## config.mk

```make
export PLATFORM = asap7
export DESIGN_NAME = bus_arbiter
export DESIGN_NICKNAME = d
export VERILOG_FILES = /design/src/rtl/bus_arbiter.sv
export SDC_FILE = /design/constraint.sdc
export NUM_CORES = 1
export LEC_CHECK = 0
export BUFFER_PORTS_ARGS = -buffer_cell BUFx2_ASAP7_75t_R
export CAP_MARGIN = 10
export CORE_AREA = 1 1 9.8 10
export CORNER = BC
export DETAILED_ROUTE_END_ITERATION = 8
export DIE_AREA = 0 0 10.8 11
export GPL_TIMING_DRIVEN = 0
export HOLD_SLACK_MARGIN = 2.0
export PLACE_DENSITY = 0.89
export SYNTH_ARGS = -nofsm -noshare
export SYNTH_HDL_FRONTEND = slang
export SYNTH_SLANG_ARGS = --single-unit
```

## constraint.sdc

```tcl
# times in ps, capacitances in fF
create_clock -name clk -period 510 [get_ports clk]
set_input_delay 76.5 -clock clk [delete_from_list [all_inputs] [get_ports clk]]
set_output_delay 76.5 -clock clk [all_outputs]
set_load 0.5 [all_outputs]
```

## src/rtl/bus_arbiter.sv

```systemverilog
// bus_arbiter: two-master, one-slave arbiter with burst-limited sticky ownership,
// round-robin hand-over and registered routing of 1-cycle-latency read data.
module bus_arbiter #(
  parameter int WIDTH     = 32,
  parameter int MAX_BURST = 4
) (
  input  logic             clk,
  input  logic             rst,
  input  logic             i_m0_req,
  input  logic [WIDTH-1:0] i_m0_addr,
  input  logic [WIDTH-1:0] i_m0_wdata,
  input  logic [3:0]       i_m0_be,
  input  logic             i_m0_we,
  output logic             o_m0_gnt,
  output logic             o_m0_rvalid,
  output logic [WIDTH-1:0] o_m0_rdata,
  input  logic             i_m1_req,
  input  logic [WIDTH-1:0] i_m1_addr,
  input  logic [WIDTH-1:0] i_m1_wdata,
  input  logic [3:0]       i_m1_be,
  input  logic             i_m1_we,
  output logic             o_m1_gnt,
  output logic             o_m1_rvalid,
  output logic [WIDTH-1:0] o_m1_rdata,
  output logic [WIDTH-1:0] o_s_addr,
  output logic [WIDTH-1:0] o_s_wdata,
  output logic [3:0]       o_s_be,
  output logic             o_s_we,
  input  logic [WIDTH-1:0] i_s_rdata
);
  typedef enum logic [1:0] {IDLE, OWN0, OWN1} state_t;
  localparam logic [3:0] MB = 4'(MAX_BURST);
  state_t     r_state, w_state_nxt;
  logic [3:0] r_cnt, w_cnt_nxt;
  logic       r_last, w_last_nxt;
  logic       r_pend, r_pend_id;
  logic       w_keep, w_g0, w_g1, w_any, w_same;
  always_ff @(posedge clk or posedge rst)
    if (rst) begin
      r_state   <= IDLE;
      r_cnt     <= '0;
      r_last    <= 1'b1;
      r_pend    <= 1'b0;
      r_pend_id <= 1'b0;
    end else begin
      r_state   <= w_state_nxt;
      r_cnt     <= w_cnt_nxt;
      r_last    <= w_last_nxt;
      r_pend    <= w_any & ~o_s_we;
      r_pend_id <= w_g1;
    end
  always_comb begin
    w_same      = (r_state == OWN0 && w_g0) || (r_state == OWN1 && w_g1);
    w_state_nxt = w_g0 ? OWN0 : w_g1 ? OWN1 : IDLE;
    w_cnt_nxt   = !w_any ? 4'd0 : !w_same ? 4'd1 : r_cnt >= MB ? MB : r_cnt + 4'd1;
    w_last_nxt  = w_any ? w_g1 : r_last;
  end
  // The owner keeps the bus until its burst budget runs out while the other master waits
  always_comb begin
    w_keep      = r_state == OWN1 ? i_m1_req && (!i_m0_req || r_cnt < MB)
                                  : i_m0_req && (!i_m1_req || r_cnt < MB);
    w_g0        = !rst && (r_state == OWN0 ? w_keep
                         : r_state == OWN1 ? !w_keep && i_m0_req
                         : i_m0_req && !(i_m1_req && !r_last));
    w_g1        = !rst && (r_state == OWN1 ? w_keep
                         : r_state == OWN0 ? !w_keep && i_m1_req
                         : i_m1_req && !(i_m0_req && r_last));
    w_any       = w_g0 | w_g1;
    o_m0_gnt    = w_g0;
    o_m1_gnt    = w_g1;
    o_s_addr    = w_g0 ? i_m0_addr  : w_g1 ? i_m1_addr  : '0;
    o_s_wdata   = w_g0 ? i_m0_wdata : w_g1 ? i_m1_wdata : '0;
    o_s_be      = w_g0 ? i_m0_be    : w_g1 ? i_m1_be    : 4'd0;
    o_s_we      = w_g0 ? i_m0_we    : w_g1 & i_m1_we;
    o_m0_rvalid = r_pend & ~r_pend_id;
    o_m1_rvalid = r_pend & r_pend_id;
    o_m0_rdata  = o_m0_rvalid ? i_s_rdata : '0;
    o_m1_rdata  = o_m1_rvalid ? i_s_rdata : '0;
  end
endmodule

```

==> results.ini, run 1 <==
[status]
status=finished, final reports clean

[timing]
tns_ps=0
fin_crit_ps=328
period_share_pct=64.3
finalSetupViolCount=0
hold_viol=0
clock.fmax_ghz=3.05
relSlewSlack_pct=82.2
rsz0062_at_grt=false
final_max_slew_viol_count=0
hold_ws_ps=41.5
skew_ps=1.44
tightest_slew_ps=56.8

[worst_hold_path]
hold_path_depth=1
hold_class=reg -> reg
whs_endpoint=r_cnt[2]
min_from=r_cnt[1]

[cts]
cts_buffers=3
clk_pin_slew_ps=11
cts_tree=done
clock-sinks=7
cts-root-buf=BUFx2
clock_latency_ps=27
cts_resized=0
max-clock-path-buffers=2
postCtsSetupBuffers=0
cts_hold_buf=0
cts_max_level=1

[grt]
grtUsageTotal_pct=12.9
grt_first_pass_wirelength_um=1970
grt_pass1_vias=4070
grt_overflow=0
grt_max_degree=12

[synthesis]
synthXorXnorAreaFrac_pct=0.688
synth_cell_types=26
syn-cell-area_um2=23.3
yosys.area_share.simple_pct=31.7
synth_comb_area_leader=compound AO/OA/AOI/OAI gates
syn_area_per_cell_um2=0.110
synth_top_area_cell=AO32x1
synthTopCellsByArea=AO32x1 34%, AND2x2 14%, AND3x1 13%
synth_seq_area_share_pct=11.4
synth_cells=213
ys_async_sr_fraction_pct=100
ys_ff_latch=7
synth_top_area_share_pct=34.0
synth-main-ff-cell=DFFASRHQNx1
synth_compound_area_share_pct=41.4
synth_warnings=1
synthAdderAreaFrac_pct=0

[cells_and_area]
fillers=428
nNetsFinal=708
antenna-diode-count=0
drive_above_1_share_pct=74.3
regArea_um2=2.65
multi_input_area_um2=17.2
stdcell_count=599
finish.instance_area_um2=48.4
area.growth.synth_to_final_pct=108

[worst_setup_path]
required_ps=434
cp_slowest_stage_delay_ps=29
ff2ff_path_depth=6
cp_slowest_cell=OA211x2
r2r_start=r_state[0]
cp.arrival_ps=252
crit_type=in -> out
startpoint=i_m1_req
cp-end-kind=output pin
path_max_fanout=10
path_cells=BUFx2 -> OA21x2 -> OA31x2 -> OAI22x1 -> OA211x2 -> BUFx6f -> BUFx6f -> AO32x1 -> BUFx2
ff2ff_setup_slack_ps=297
r2r_end=r_pend
crit_path_start_kind=primary input

[drt]
post-route-drc-count=0
wire_per_inst_um=2.26
ant_nets=0
drt-initial-drc-count=63
vias=4119
viasPerCell=6.88
dr_wl_m3_um=530
drt_wl_total_um=1350
wl_m4_um=288
drt_pass1_iterations=2
wl_m2_um=360

[run]
maxCapViolCount=0

[floorplanning]
die_w_um=10.8
start_util_pct=29.9
io_pins=311
dieArea_um2=119
num_rows=33
fp.dieH_um=11
coreArea_um2=77.9

[placed_design]
dpl_cell_area_um2=48.1
place_inst=595
hpwlAfterDp_um=1190
place_congestion=0.746
io_buffers=310

[pwr]
combPwrFrac_pct=86.0
seq_power_share_pct=8.8
p_leak_nw=29.2
switching_share_pct=40.4
internal-power_mw=0.203
switchingPower_mw=0.138
powerDensity_nw_per_um2=7040
clkPwrFrac_pct=5.2
peakVddDrop_uv=1160

[cells by family after synthesis]
family                    after synthesis
buffers and inverters                  39
and+or+nand+nor                        83
DFF                                     7
AOI/OAI and AO/OA                      82
other                                   1
xor gates and xnor gates                1
[final cells by class]
cell class	count	area share, %
repair buffers	310	46.7
multi-input cells	166	35.5
plain buffers	32	6.36
flip-flops and latches	7	5.48
well taps	66	3.98
inverters	7	0.723
tie cells	7	0.633
clock buffers	4	0.602
[worst max-delay path by stage]
stage                          to  slack [ps]  cells after the start
floorplan             o_s_addr[0]         230                      7
global placement    o_s_wdata[15]         187                      9
detailed placement  o_s_wdata[14]         184                      9
CTS                 o_s_wdata[14]         184                      9
global route        o_s_wdata[14]         178                      9
finish              o_s_wdata[15]         182                      9
[state kept, by name, indices dropped and copies added, names as in the netlist]
name	cells
r_last	1
r_cnt	3
r_pend	1
r_pend_id	1
r_state	1
[metal layers]
layer / share of wire, % / GRT usage (%) / vias up
M1: - / - / 1497
M2: 27 / 22.5 / 1937
M3: 39 / 21.6 / 492
M4: 21 / 11.7 / 189
M5: 13 / 9.17 / 2
M6: 0 / 0 / 2
M7: 0.30 / 0 / -
[power by group through the flow]
stage / combinational [mW] / clock [mW] / sequential [mW]
after floorplan: 0.162 / 0 / 0.0296
after global placement: 0.289 / 0 / 0.0301
after detailed placement: 0.292 / 0 / 0.0305
after CTS: 0.293 / 0.0180 / 0.0301
after global routing: 0.305 / 0.0188 / 0.0303
final: 0.293 / 0.0178 / 0.0301
[placed cells by master, fill, tap and decap left out]
cell / n
NAND2x1: 5
AND3x1: 35
BUFx2: 335
INVx3: 1
OA21x2: 5
INVx1: 5
NAND3x1: 1
XOR2x2: 1
AND2x2: 37
BUFx3: 3
AND4x1: 1
AOI21x1: 2
DFFASRHQNx1: 7
BUFx12f: 1
AO32x1: 68
OAI21x1: 1
OAI22x1: 1
NOR2x1: 2
AOI22x1: 1
OA31x2: 1
BUFx6f: 7
OR3x1: 1
OR5x2: 1
TIEHIx1: 7
OA211x2: 3
INVx2: 1
[critical path: cells and delay by family]
kind | cells | cell delay (ps)
buffers and inverters | 4 | 67
AO/OA/AOI/OAI | 5 | 103
[synth_stat cells, types with 3 or more instances]
cell type	n
DFFASRHQNx1	7
BUFx6f	7
AND2x2	37
OA21x2	5
BUFx2	21
BUFx3	3
AO32x1	68
INVx1	5
NAND2x1	5
OA211x2	3
AND3x1	35
[stage by stage]
stage	util (%)	setup slack (ps)	power, mW
3_3_place_gp	61.7	187	0.319
6_report	62.1	182	0.341
3_5_place_dp	61.7	184	0.322
2_1_floorplan	-	230	0.192
4_1_cts	62.1	184	0.341
5_1_grt	62.1	178	0.354
Power figures use the tool's default switching activity.
==> run 2, diff against run 1 <==
==> config.mk (replaced) <==
export PLATFORM = asap7
export DESIGN_NAME = bus_arbiter
export DESIGN_NICKNAME = d
export VERILOG_FILES = /design/src/rtl/bus_arbiter.sv
export SDC_FILE = /design/constraint.sdc
export NUM_CORES = 1
export LEC_CHECK = 0
export ABC_AREA = 1
export BUFFER_PORTS_ARGS = -buffer_cell BUFx2_ASAP7_75t_R
export CAP_MARGIN = 10
export CORE_UTILIZATION = 31
export CORNER = BC
export DETAILED_ROUTE_END_ITERATION = 8
export GPL_TIMING_DRIVEN = 0
export HOLD_SLACK_MARGIN = 2.0
export PLACE_DENSITY = 0.84
export SYNTH_ARGS = -nofsm -noshare
export SYNTH_HDL_FRONTEND = slang
export SYNTH_SLANG_ARGS = --single-unit
==> constraint.sdc (replaced) <==
# times in ps, capacitances in fF
create_clock -name clk -period 280 [get_ports clk]
set_input_delay 42 -clock clk [delete_from_list [all_inputs] [get_ports clk]]
set_output_delay 42 -clock clk [all_outputs]
set_load 0.5 [all_outputs]
==> run 2 against run 1 <==
- critical endpoint is now o_s_addr[24]
- critical path type is now reg -> out
- core utilization shrank 2.7 points
- worst setup slack worse by 180 ps
- clock skew rose by 0.24 ps
- non-clock buffer count fell by 2
==> results.ini, run 2 <==
[timing]
fin_crit_ps=278
hold_viol=0  ; unchanged
skew_ps=1.69  ; +0.243 ps
rsz0062_at_grt=true
clock.fmax_ghz=3.60
final_max_slew_viol_count=0  ; unchanged
period_share_pct=99.3
tightest_slew_ps=44.8  ; -12.0 ps
finalSetupViolCount=0  ; unchanged
relSlewSlack_pct=86.0  ; +3.8 points

[synthesis]
ys_async_sr_fraction_pct=100  ; unchanged
synth-main-ff-cell=DFFASRHQNx1
synth_compound_area_share_pct=27.1  ; -14 points
synth_common_cells=79 x INVx1, 75 x NOR2x1, 37 x AO21x2, 35 x AO21x1, 33 x AND2x2
yosys.area_share.simple_pct=44.7  ; +13 points
synth_cells=344  ; +62%
syn-cell-area_um2=30.1  ; +29%
synthAdderAreaFrac_pct=0  ; unchanged
ys_ff_latch=7  ; unchanged
syn_area_per_cell_um2=0.0875  ; -20%
synth_top_area_share_pct=21.8  ; -12 points
synth_seq_area_share_pct=8.82  ; -2.6 points
synth_comb_area_leader=simple AND/OR/NAND/NOR gates
synth_cell_types=21  ; -19%
synth_warnings=1  ; unchanged
synthTopCellsByArea=NOR2x1 22%, AO21x2 13%, INVx1 11%
synthXorXnorAreaFrac_pct=0  ; -0.69 points
synthMostInstantiatedCell=INVx1
synth_top_area_cell=NOR2x1

[pwr]
switchingPower_mw=0.255  ; +85%
powerDensity_nw_per_um2=10800  ; +54%
internal-power_mw=0.356  ; +75%
switching_share_pct=41.8  ; +1.4 points
peakVddDrop_uv=3240  ; +180%
seq_power_share_pct=8.2  ; -0.6 points
clkPwrFrac_pct=5.3  ; about the same
combPwrFrac_pct=86.4  ; +0.4 points
p_leak_nw=35.4  ; +21%

[floorplanning]
fp.dieH_um=11.9  ; +7.7%
num_rows=36  ; +9.1%
dieArea_um2=140  ; +18%
die_w_um=11.9  ; +9.7%
io_pins=311  ; unchanged
coreArea_um2=95.0  ; +22%
start_util_pct=31.7  ; +1.7 points

[run]
maxCapViolCount=0  ; unchanged

[worst_setup_path]
cp.arrival_ps=236  ; -16 ps
path_buf_inv=3  ; -1
cpMostUsedCell=AO21x1
critPathTopFamily=compound AO/OA/AOI/OAI gates
crit_type=reg -> out
cp_slowest_cell=DFFASRHQNx1
path_cells=INVx4 -> AO21x1 -> NAND3x1 -> AOI21x1 -> NAND2x2 -> BUFx6f -> NOR2x1 -> AO21x1 -> BUFx2
path_max_fanout=10  ; unchanged
cp_slowest_stage_delay_ps=50  ; +21 ps
crit_path_start_kind=flop
cp-end-kind=output pin
required_ps=238  ; -196 ps

[drt]
drt_wl_total_um=1320  ; -2.7%
drt-initial-drc-count=27  ; -57%
post-route-drc-count=0  ; unchanged
wire_per_inst_um=1.77  ; -22%
vias=4142  ; +0.56%
drt_pass1_iterations=3  ; +1
viasPerCell=5.57  ; -19%
ant_nets=0  ; unchanged

[cells_and_area]
final_common_cell=BUFx2
stdcell_count=744  ; +24%
post-route-util_pct=59.4  ; -2.7 points
fillers=522  ; +22%
antenna-diode-count=0  ; unchanged
area.growth.synth_to_final_pct=87.5
largest_reg_flops=3  ; unchanged
final_cell_mix=323 x BUFx2, 79 x INVx1, 73 x NOR2x1
drive_above_1_share_pct=63.2  ; -11 points
nNetsFinal=847  ; +20%
regMostFlops=r_cnt

[cts]
cts_max_level=1  ; unchanged
cts_buffers=3  ; unchanged
clock-sinks=7  ; unchanged
cts_tree=done
clock_latency_ps=28  ; about the same
cts_hold_buf=0  ; unchanged
max-clock-path-buffers=2  ; unchanged
cts-root-buf=BUFx2
clk_pin_slew_ps=11  ; about the same

[placed_design]
place_inst=732  ; +23%
io_buffers=310  ; unchanged
place_congestion=0.609  ; -18%
hpwlAfterDp_um=1210  ; +1.8%

[grt]
grt_pass1_vias=4353  ; +7.0%
grtUsageTotal_pct=10.7  ; -2.3 points
grt_first_pass_wirelength_um=1950  ; -1.2%
grt_overflow=0  ; unchanged
grt_max_degree=12  ; unchanged

[worst_hold_path]
hold_class=in -> async

[status]
status=finished, final reports clean

run 2: cell count changes after synthesis, sizes merged, moves of 2 or more:
cell	delta
BUF	-9
OAI21	+3
INV	+74
OA21	-3
NOR2	+73
AOI21	+2
AO32	-68
AND2	-4
AO21	+72
NAND3	+3
AND3	-3
OA211	-3
run 2: cells by family (layout without fill, tap and decap cells):
group / count (synthesis) / count (layout)
other: 1 / 7
AOI/OAI and AO/OA: 83 / 83
DFF: 7 / 7
buffers and inverters: 104 / 425
and+or+nand+nor: 149 / 150
run 2: worst paths after layout:
check | startpoint | end | slack (ps) | cells after the start
max | r_pend_id | o_s_addr[24] | 2 | 9
min | rst | r_cnt[1] | 27 | 2
max reg2reg | r_pend_id | r_last | 72 | 8
min reg2reg | r_cnt[1] | r_cnt[1] | 49 | 1
max in group asynchronous | rst | r_last | 225 | 2
min in group clk | i_m0_we | r_pend | 34 | 4
run 2: repair_timing:
item / CTS / global route
setup buffers: 2 / 4
setup endpoints to repair: 68 / 68
resized for setup: 0 / 13
pin swaps: 3 / 3
gates cloned: 0 / 2
run 2: routing by layer:
layer	up-vias	GRT usage [%]	wire, µm
M5	0	4.52	113
M2	1897	17.3	364
M1	1696	-	-
M4	122	10.2	307
M6	0	0	0
M7	-	0	0
M3	427	20.7	532
run 2: power groups by stage:
stage | logic, mW | registers [mW] | clock network, mW
3_3_place_gp | 0.505 | 0.0522 | 0
4_1_cts | 0.515 | 0.0507 | 0.0328
6_report | 0.529 | 0.0505 | 0.0325
5_1_grt | 0.554 | 0.0511 | 0.0343
2_1_floorplan | 0.293 | 0.0516 | 0
3_5_place_dp | 0.510 | 0.0527 | 0
run 2: cell type report:
class	count	area, µm²	area share [%]
plain buffers	23	2.25	3.98
clock buffers	4	0.292	0.517
inverters	81	3.60	6.38
multi-input cells	233	21.9	38.8
flip-flops and latches	7	2.65	4.70
well taps	72	2.10	3.72
tie cells	7	0.306	0.543
repair buffers	317	23.3	41.3
run 2: worst reg2reg max path: cells and delay by family, from the launching register on:
kind	cells	stage delay [ps]
buf+inv	3	51
flops	1	50
compound gates	3	54
simple gates	2	39
run 2: through the flow:
stage               setup WS, ps  instance area, µm²  setup TNS (ps)  hold WS (ps)  power (mW)
finish                      2.02                56.4               0          27.4       0.612
global route               -5.57                56.4            -171          27.1       0.639
CTS                        0.190                55.5               0          27.3       0.598
detailed placement          16.8                55.1               0          47.9       0.562
global placement            17.5                55.1               0          44.0       0.557
floorplan                   44.3                30.4               0          39.4       0.344
==> run 3, diff against run 2 <==
--- a/config.mk
+++ b/config.mk
@@ -13,7 +13,7 @@
 export DETAILED_ROUTE_END_ITERATION = 8
 export GPL_TIMING_DRIVEN = 0
 export HOLD_SLACK_MARGIN = 2.0
-export PLACE_DENSITY = 0.84
+export PLACE_DENSITY_LB_ADDON = 0.25
 export SYNTH_ARGS = -nofsm -noshare
 export SYNTH_HDL_FRONTEND = slang
 export SYNTH_SLANG_ARGS = --single-unit
==> run 3 against run 2 <==
- routed wire length decreased by 5.8%
- register-to-register slack improved by 7 ps
- core utilization decreased by 0.34 points
- hold slack improved by 1.0 ps
- clock power about the same
- clock skew decreased by 0.41 ps
- via count decreased by 4.5%
- final cell count decreased by 0.27%
- worst setup slack improved by 2.1 ps
- global-route usage decreased by 0.71 points
- design area decreased by 0.57%
- critical endpoint is now o_s_be[0]
- highest routed layer unchanged
==> results.ini, run 3 (same netlist as run 2, synthesis figures left out) <==
[status]
status=finished, final reports clean

[cts]
cts_max_level=1  ; unchanged
cts_tree=done
cts_buffers=3  ; unchanged
clock-sinks=7  ; unchanged
cts_hold_buf=0  ; unchanged
clock_latency_ps=27  ; about the same
clk_pin_slew_ps=11  ; about the same
cts-root-buf=BUFx2
max-clock-path-buffers=2  ; unchanged

[timing]
period_share_pct=98.5  ; -0.77 points
relSlewSlack_pct=85.8  ; -0.24 points
fin_crit_ps=276  ; -2.15 ps
hold_ws_ps=28.4  ; +1.02 ps
clock.fmax_ghz=3.63  ; +0.78%
finalSetupViolCount=0  ; unchanged
final_max_slew_viol_count=0  ; unchanged
tightest_slew_ps=45.5  ; +0.778 ps
rsz0062_at_grt=true
hold_viol=0  ; unchanged
skew_ps=1.27  ; -0.412 ps

[floorplanning]
num_rows=36  ; unchanged
coreArea_um2=95.0  ; unchanged
start_util_pct=31.7  ; unchanged
fp.dieH_um=11.9  ; unchanged
die_w_um=11.9  ; unchanged
io_pins=311  ; unchanged
dieArea_um2=140  ; unchanged

[drt]
drt_wl_total_um=1240  ; -5.8%
ant_nets=0  ; unchanged
drt_pass1_iterations=3  ; unchanged
drt-initial-drc-count=63  ; +130%
wire_per_inst_um=1.67  ; -5.5%
post-route-drc-count=0  ; unchanged
vias=3955  ; -4.5%
viasPerCell=5.33  ; -4.3%

[cells_and_area]
final_common_cell=BUFx2
post-route-util_pct=59.1  ; -0.34 points
regMostFlops=r_cnt
drive_above_1_share_pct=62.8  ; -0.41 points
largest_reg_flops=3  ; unchanged
stdcell_count=742  ; -0.27%
antenna-diode-count=0  ; unchanged
finish.instance_area_um2=56.1  ; -0.57%
area.growth.synth_to_final_pct=86.4
final_cell_mix=323 x BUFx2, 79 x INVx1, 75 x NOR2x1
nNetsFinal=845  ; -0.24%

[grt]
grt_max_degree=12  ; unchanged
grt_overflow=0  ; unchanged
grt_pass1_vias=4026  ; -7.5%
grt_first_pass_wirelength_um=1830  ; -6.1%
grtUsageTotal_pct=9.94  ; -0.71 points

[worst_setup_path]
cp.arrival_ps=234  ; -2 ps
cp-end-kind=output pin
path_cells=INVx4 -> AO21x1 -> NAND3x1 -> AOI21x1 -> NAND2x2 -> BUFx6f -> NOR2x1 -> AO21x2 -> BUFx2
required_ps=238  ; about the same
cp_slowest_stage_delay_ps=50  ; about the same
cp_slowest_cell=DFFASRHQNx1
r2r_start=r_state[0]
crit_type=reg -> out
startpoint=r_pend_id
critPathTopFamily=compound AO/OA/AOI/OAI gates
path_buf_inv=3  ; unchanged
crit_path_start_kind=flop
path_max_fanout=10  ; unchanged
ff2ff_setup_slack_ps=79  ; +7 ps

[run]
maxCapViolCount=0  ; unchanged

[pwr]
p_leak_nw=35.0  ; -1.1%
peakVddDrop_uv=3170  ; -2.1%
powerDensity_nw_per_um2=10700  ; -0.98%

[placed_design]
dpl_cell_area_um2=55.1  ; unchanged
io_buffers=310  ; unchanged
place_congestion=0.611  ; +0.39%
hpwlAfterDp_um=1140  ; -6.0%
place_inst=732  ; unchanged

[worst_hold_path]
hold_class=in -> async

## run 3: cell count changes in the layout (fill, tap and decap cells not counted), sizes merged
| cell | before | now |
|---|---|---|
| BUF | 344 | 342 |
## run 3: through the flow
step / setup TNS [ps] / power, mW / setup WS (ps)
6_report: 0 / 0.602 / 4.17
5_1_grt: -270 / 0.632 / -6.64
4_1_cts: -0.759 / 0.596 / -0.682
3_5_place_dp: 0 / 0.560 / 13.7
3_3_place_gp: 0 / 0.556 / 15.1
2_1_floorplan: 0 / 0.344 / 44.3
## run 3: layer usage
metal / track usage (%) / wire (µm) / vias to the layer above
M1: - / - / 1692
M2: 17.7 / 359 / 1707
M3: 17.7 / 477 / 400
M4: 9.48 / 276 / 156
M5: 4.67 / 128 / 0
M6: 0 / 0 / 0
M7: 0 / 0 / -
## run 3: worst paths after layout
check | to | depth (start not counted)
min reg2reg | r_cnt[1] | 1
max in group asynchronous | r_last | 2
min | r_cnt[1] | 2
min in group clk | r_pend | 4
max | o_s_be[0] | 9
max reg2reg | r_last | 7
## run 3: power by group
group | internal [mW] | switching [mW]
clock | 0.0188 | 0.0139
sequential | 0.0418 | 0.00877
combinational | 0.292 | 0.227
total | 0.353 | 0.249
## run 3: layout make-up
cell class                 instances  area (µm²)
fill                             555        38.9
timing repair buffer             315        23.0
multi-input combinational        233        21.8
inverter                          81        3.60
sequential                         7        2.65
buffer                            23        2.32
tap                               72        2.10
tie                                7       0.306
clock buffer                       4       0.292
## run 3: timing repair
action,4_1_cts,5_1_grt
pin swaps,3,1
gates resized for setup,0,10
setup buffers,2,2
endpoints found under the setup margin,68,68
cloned,0,2
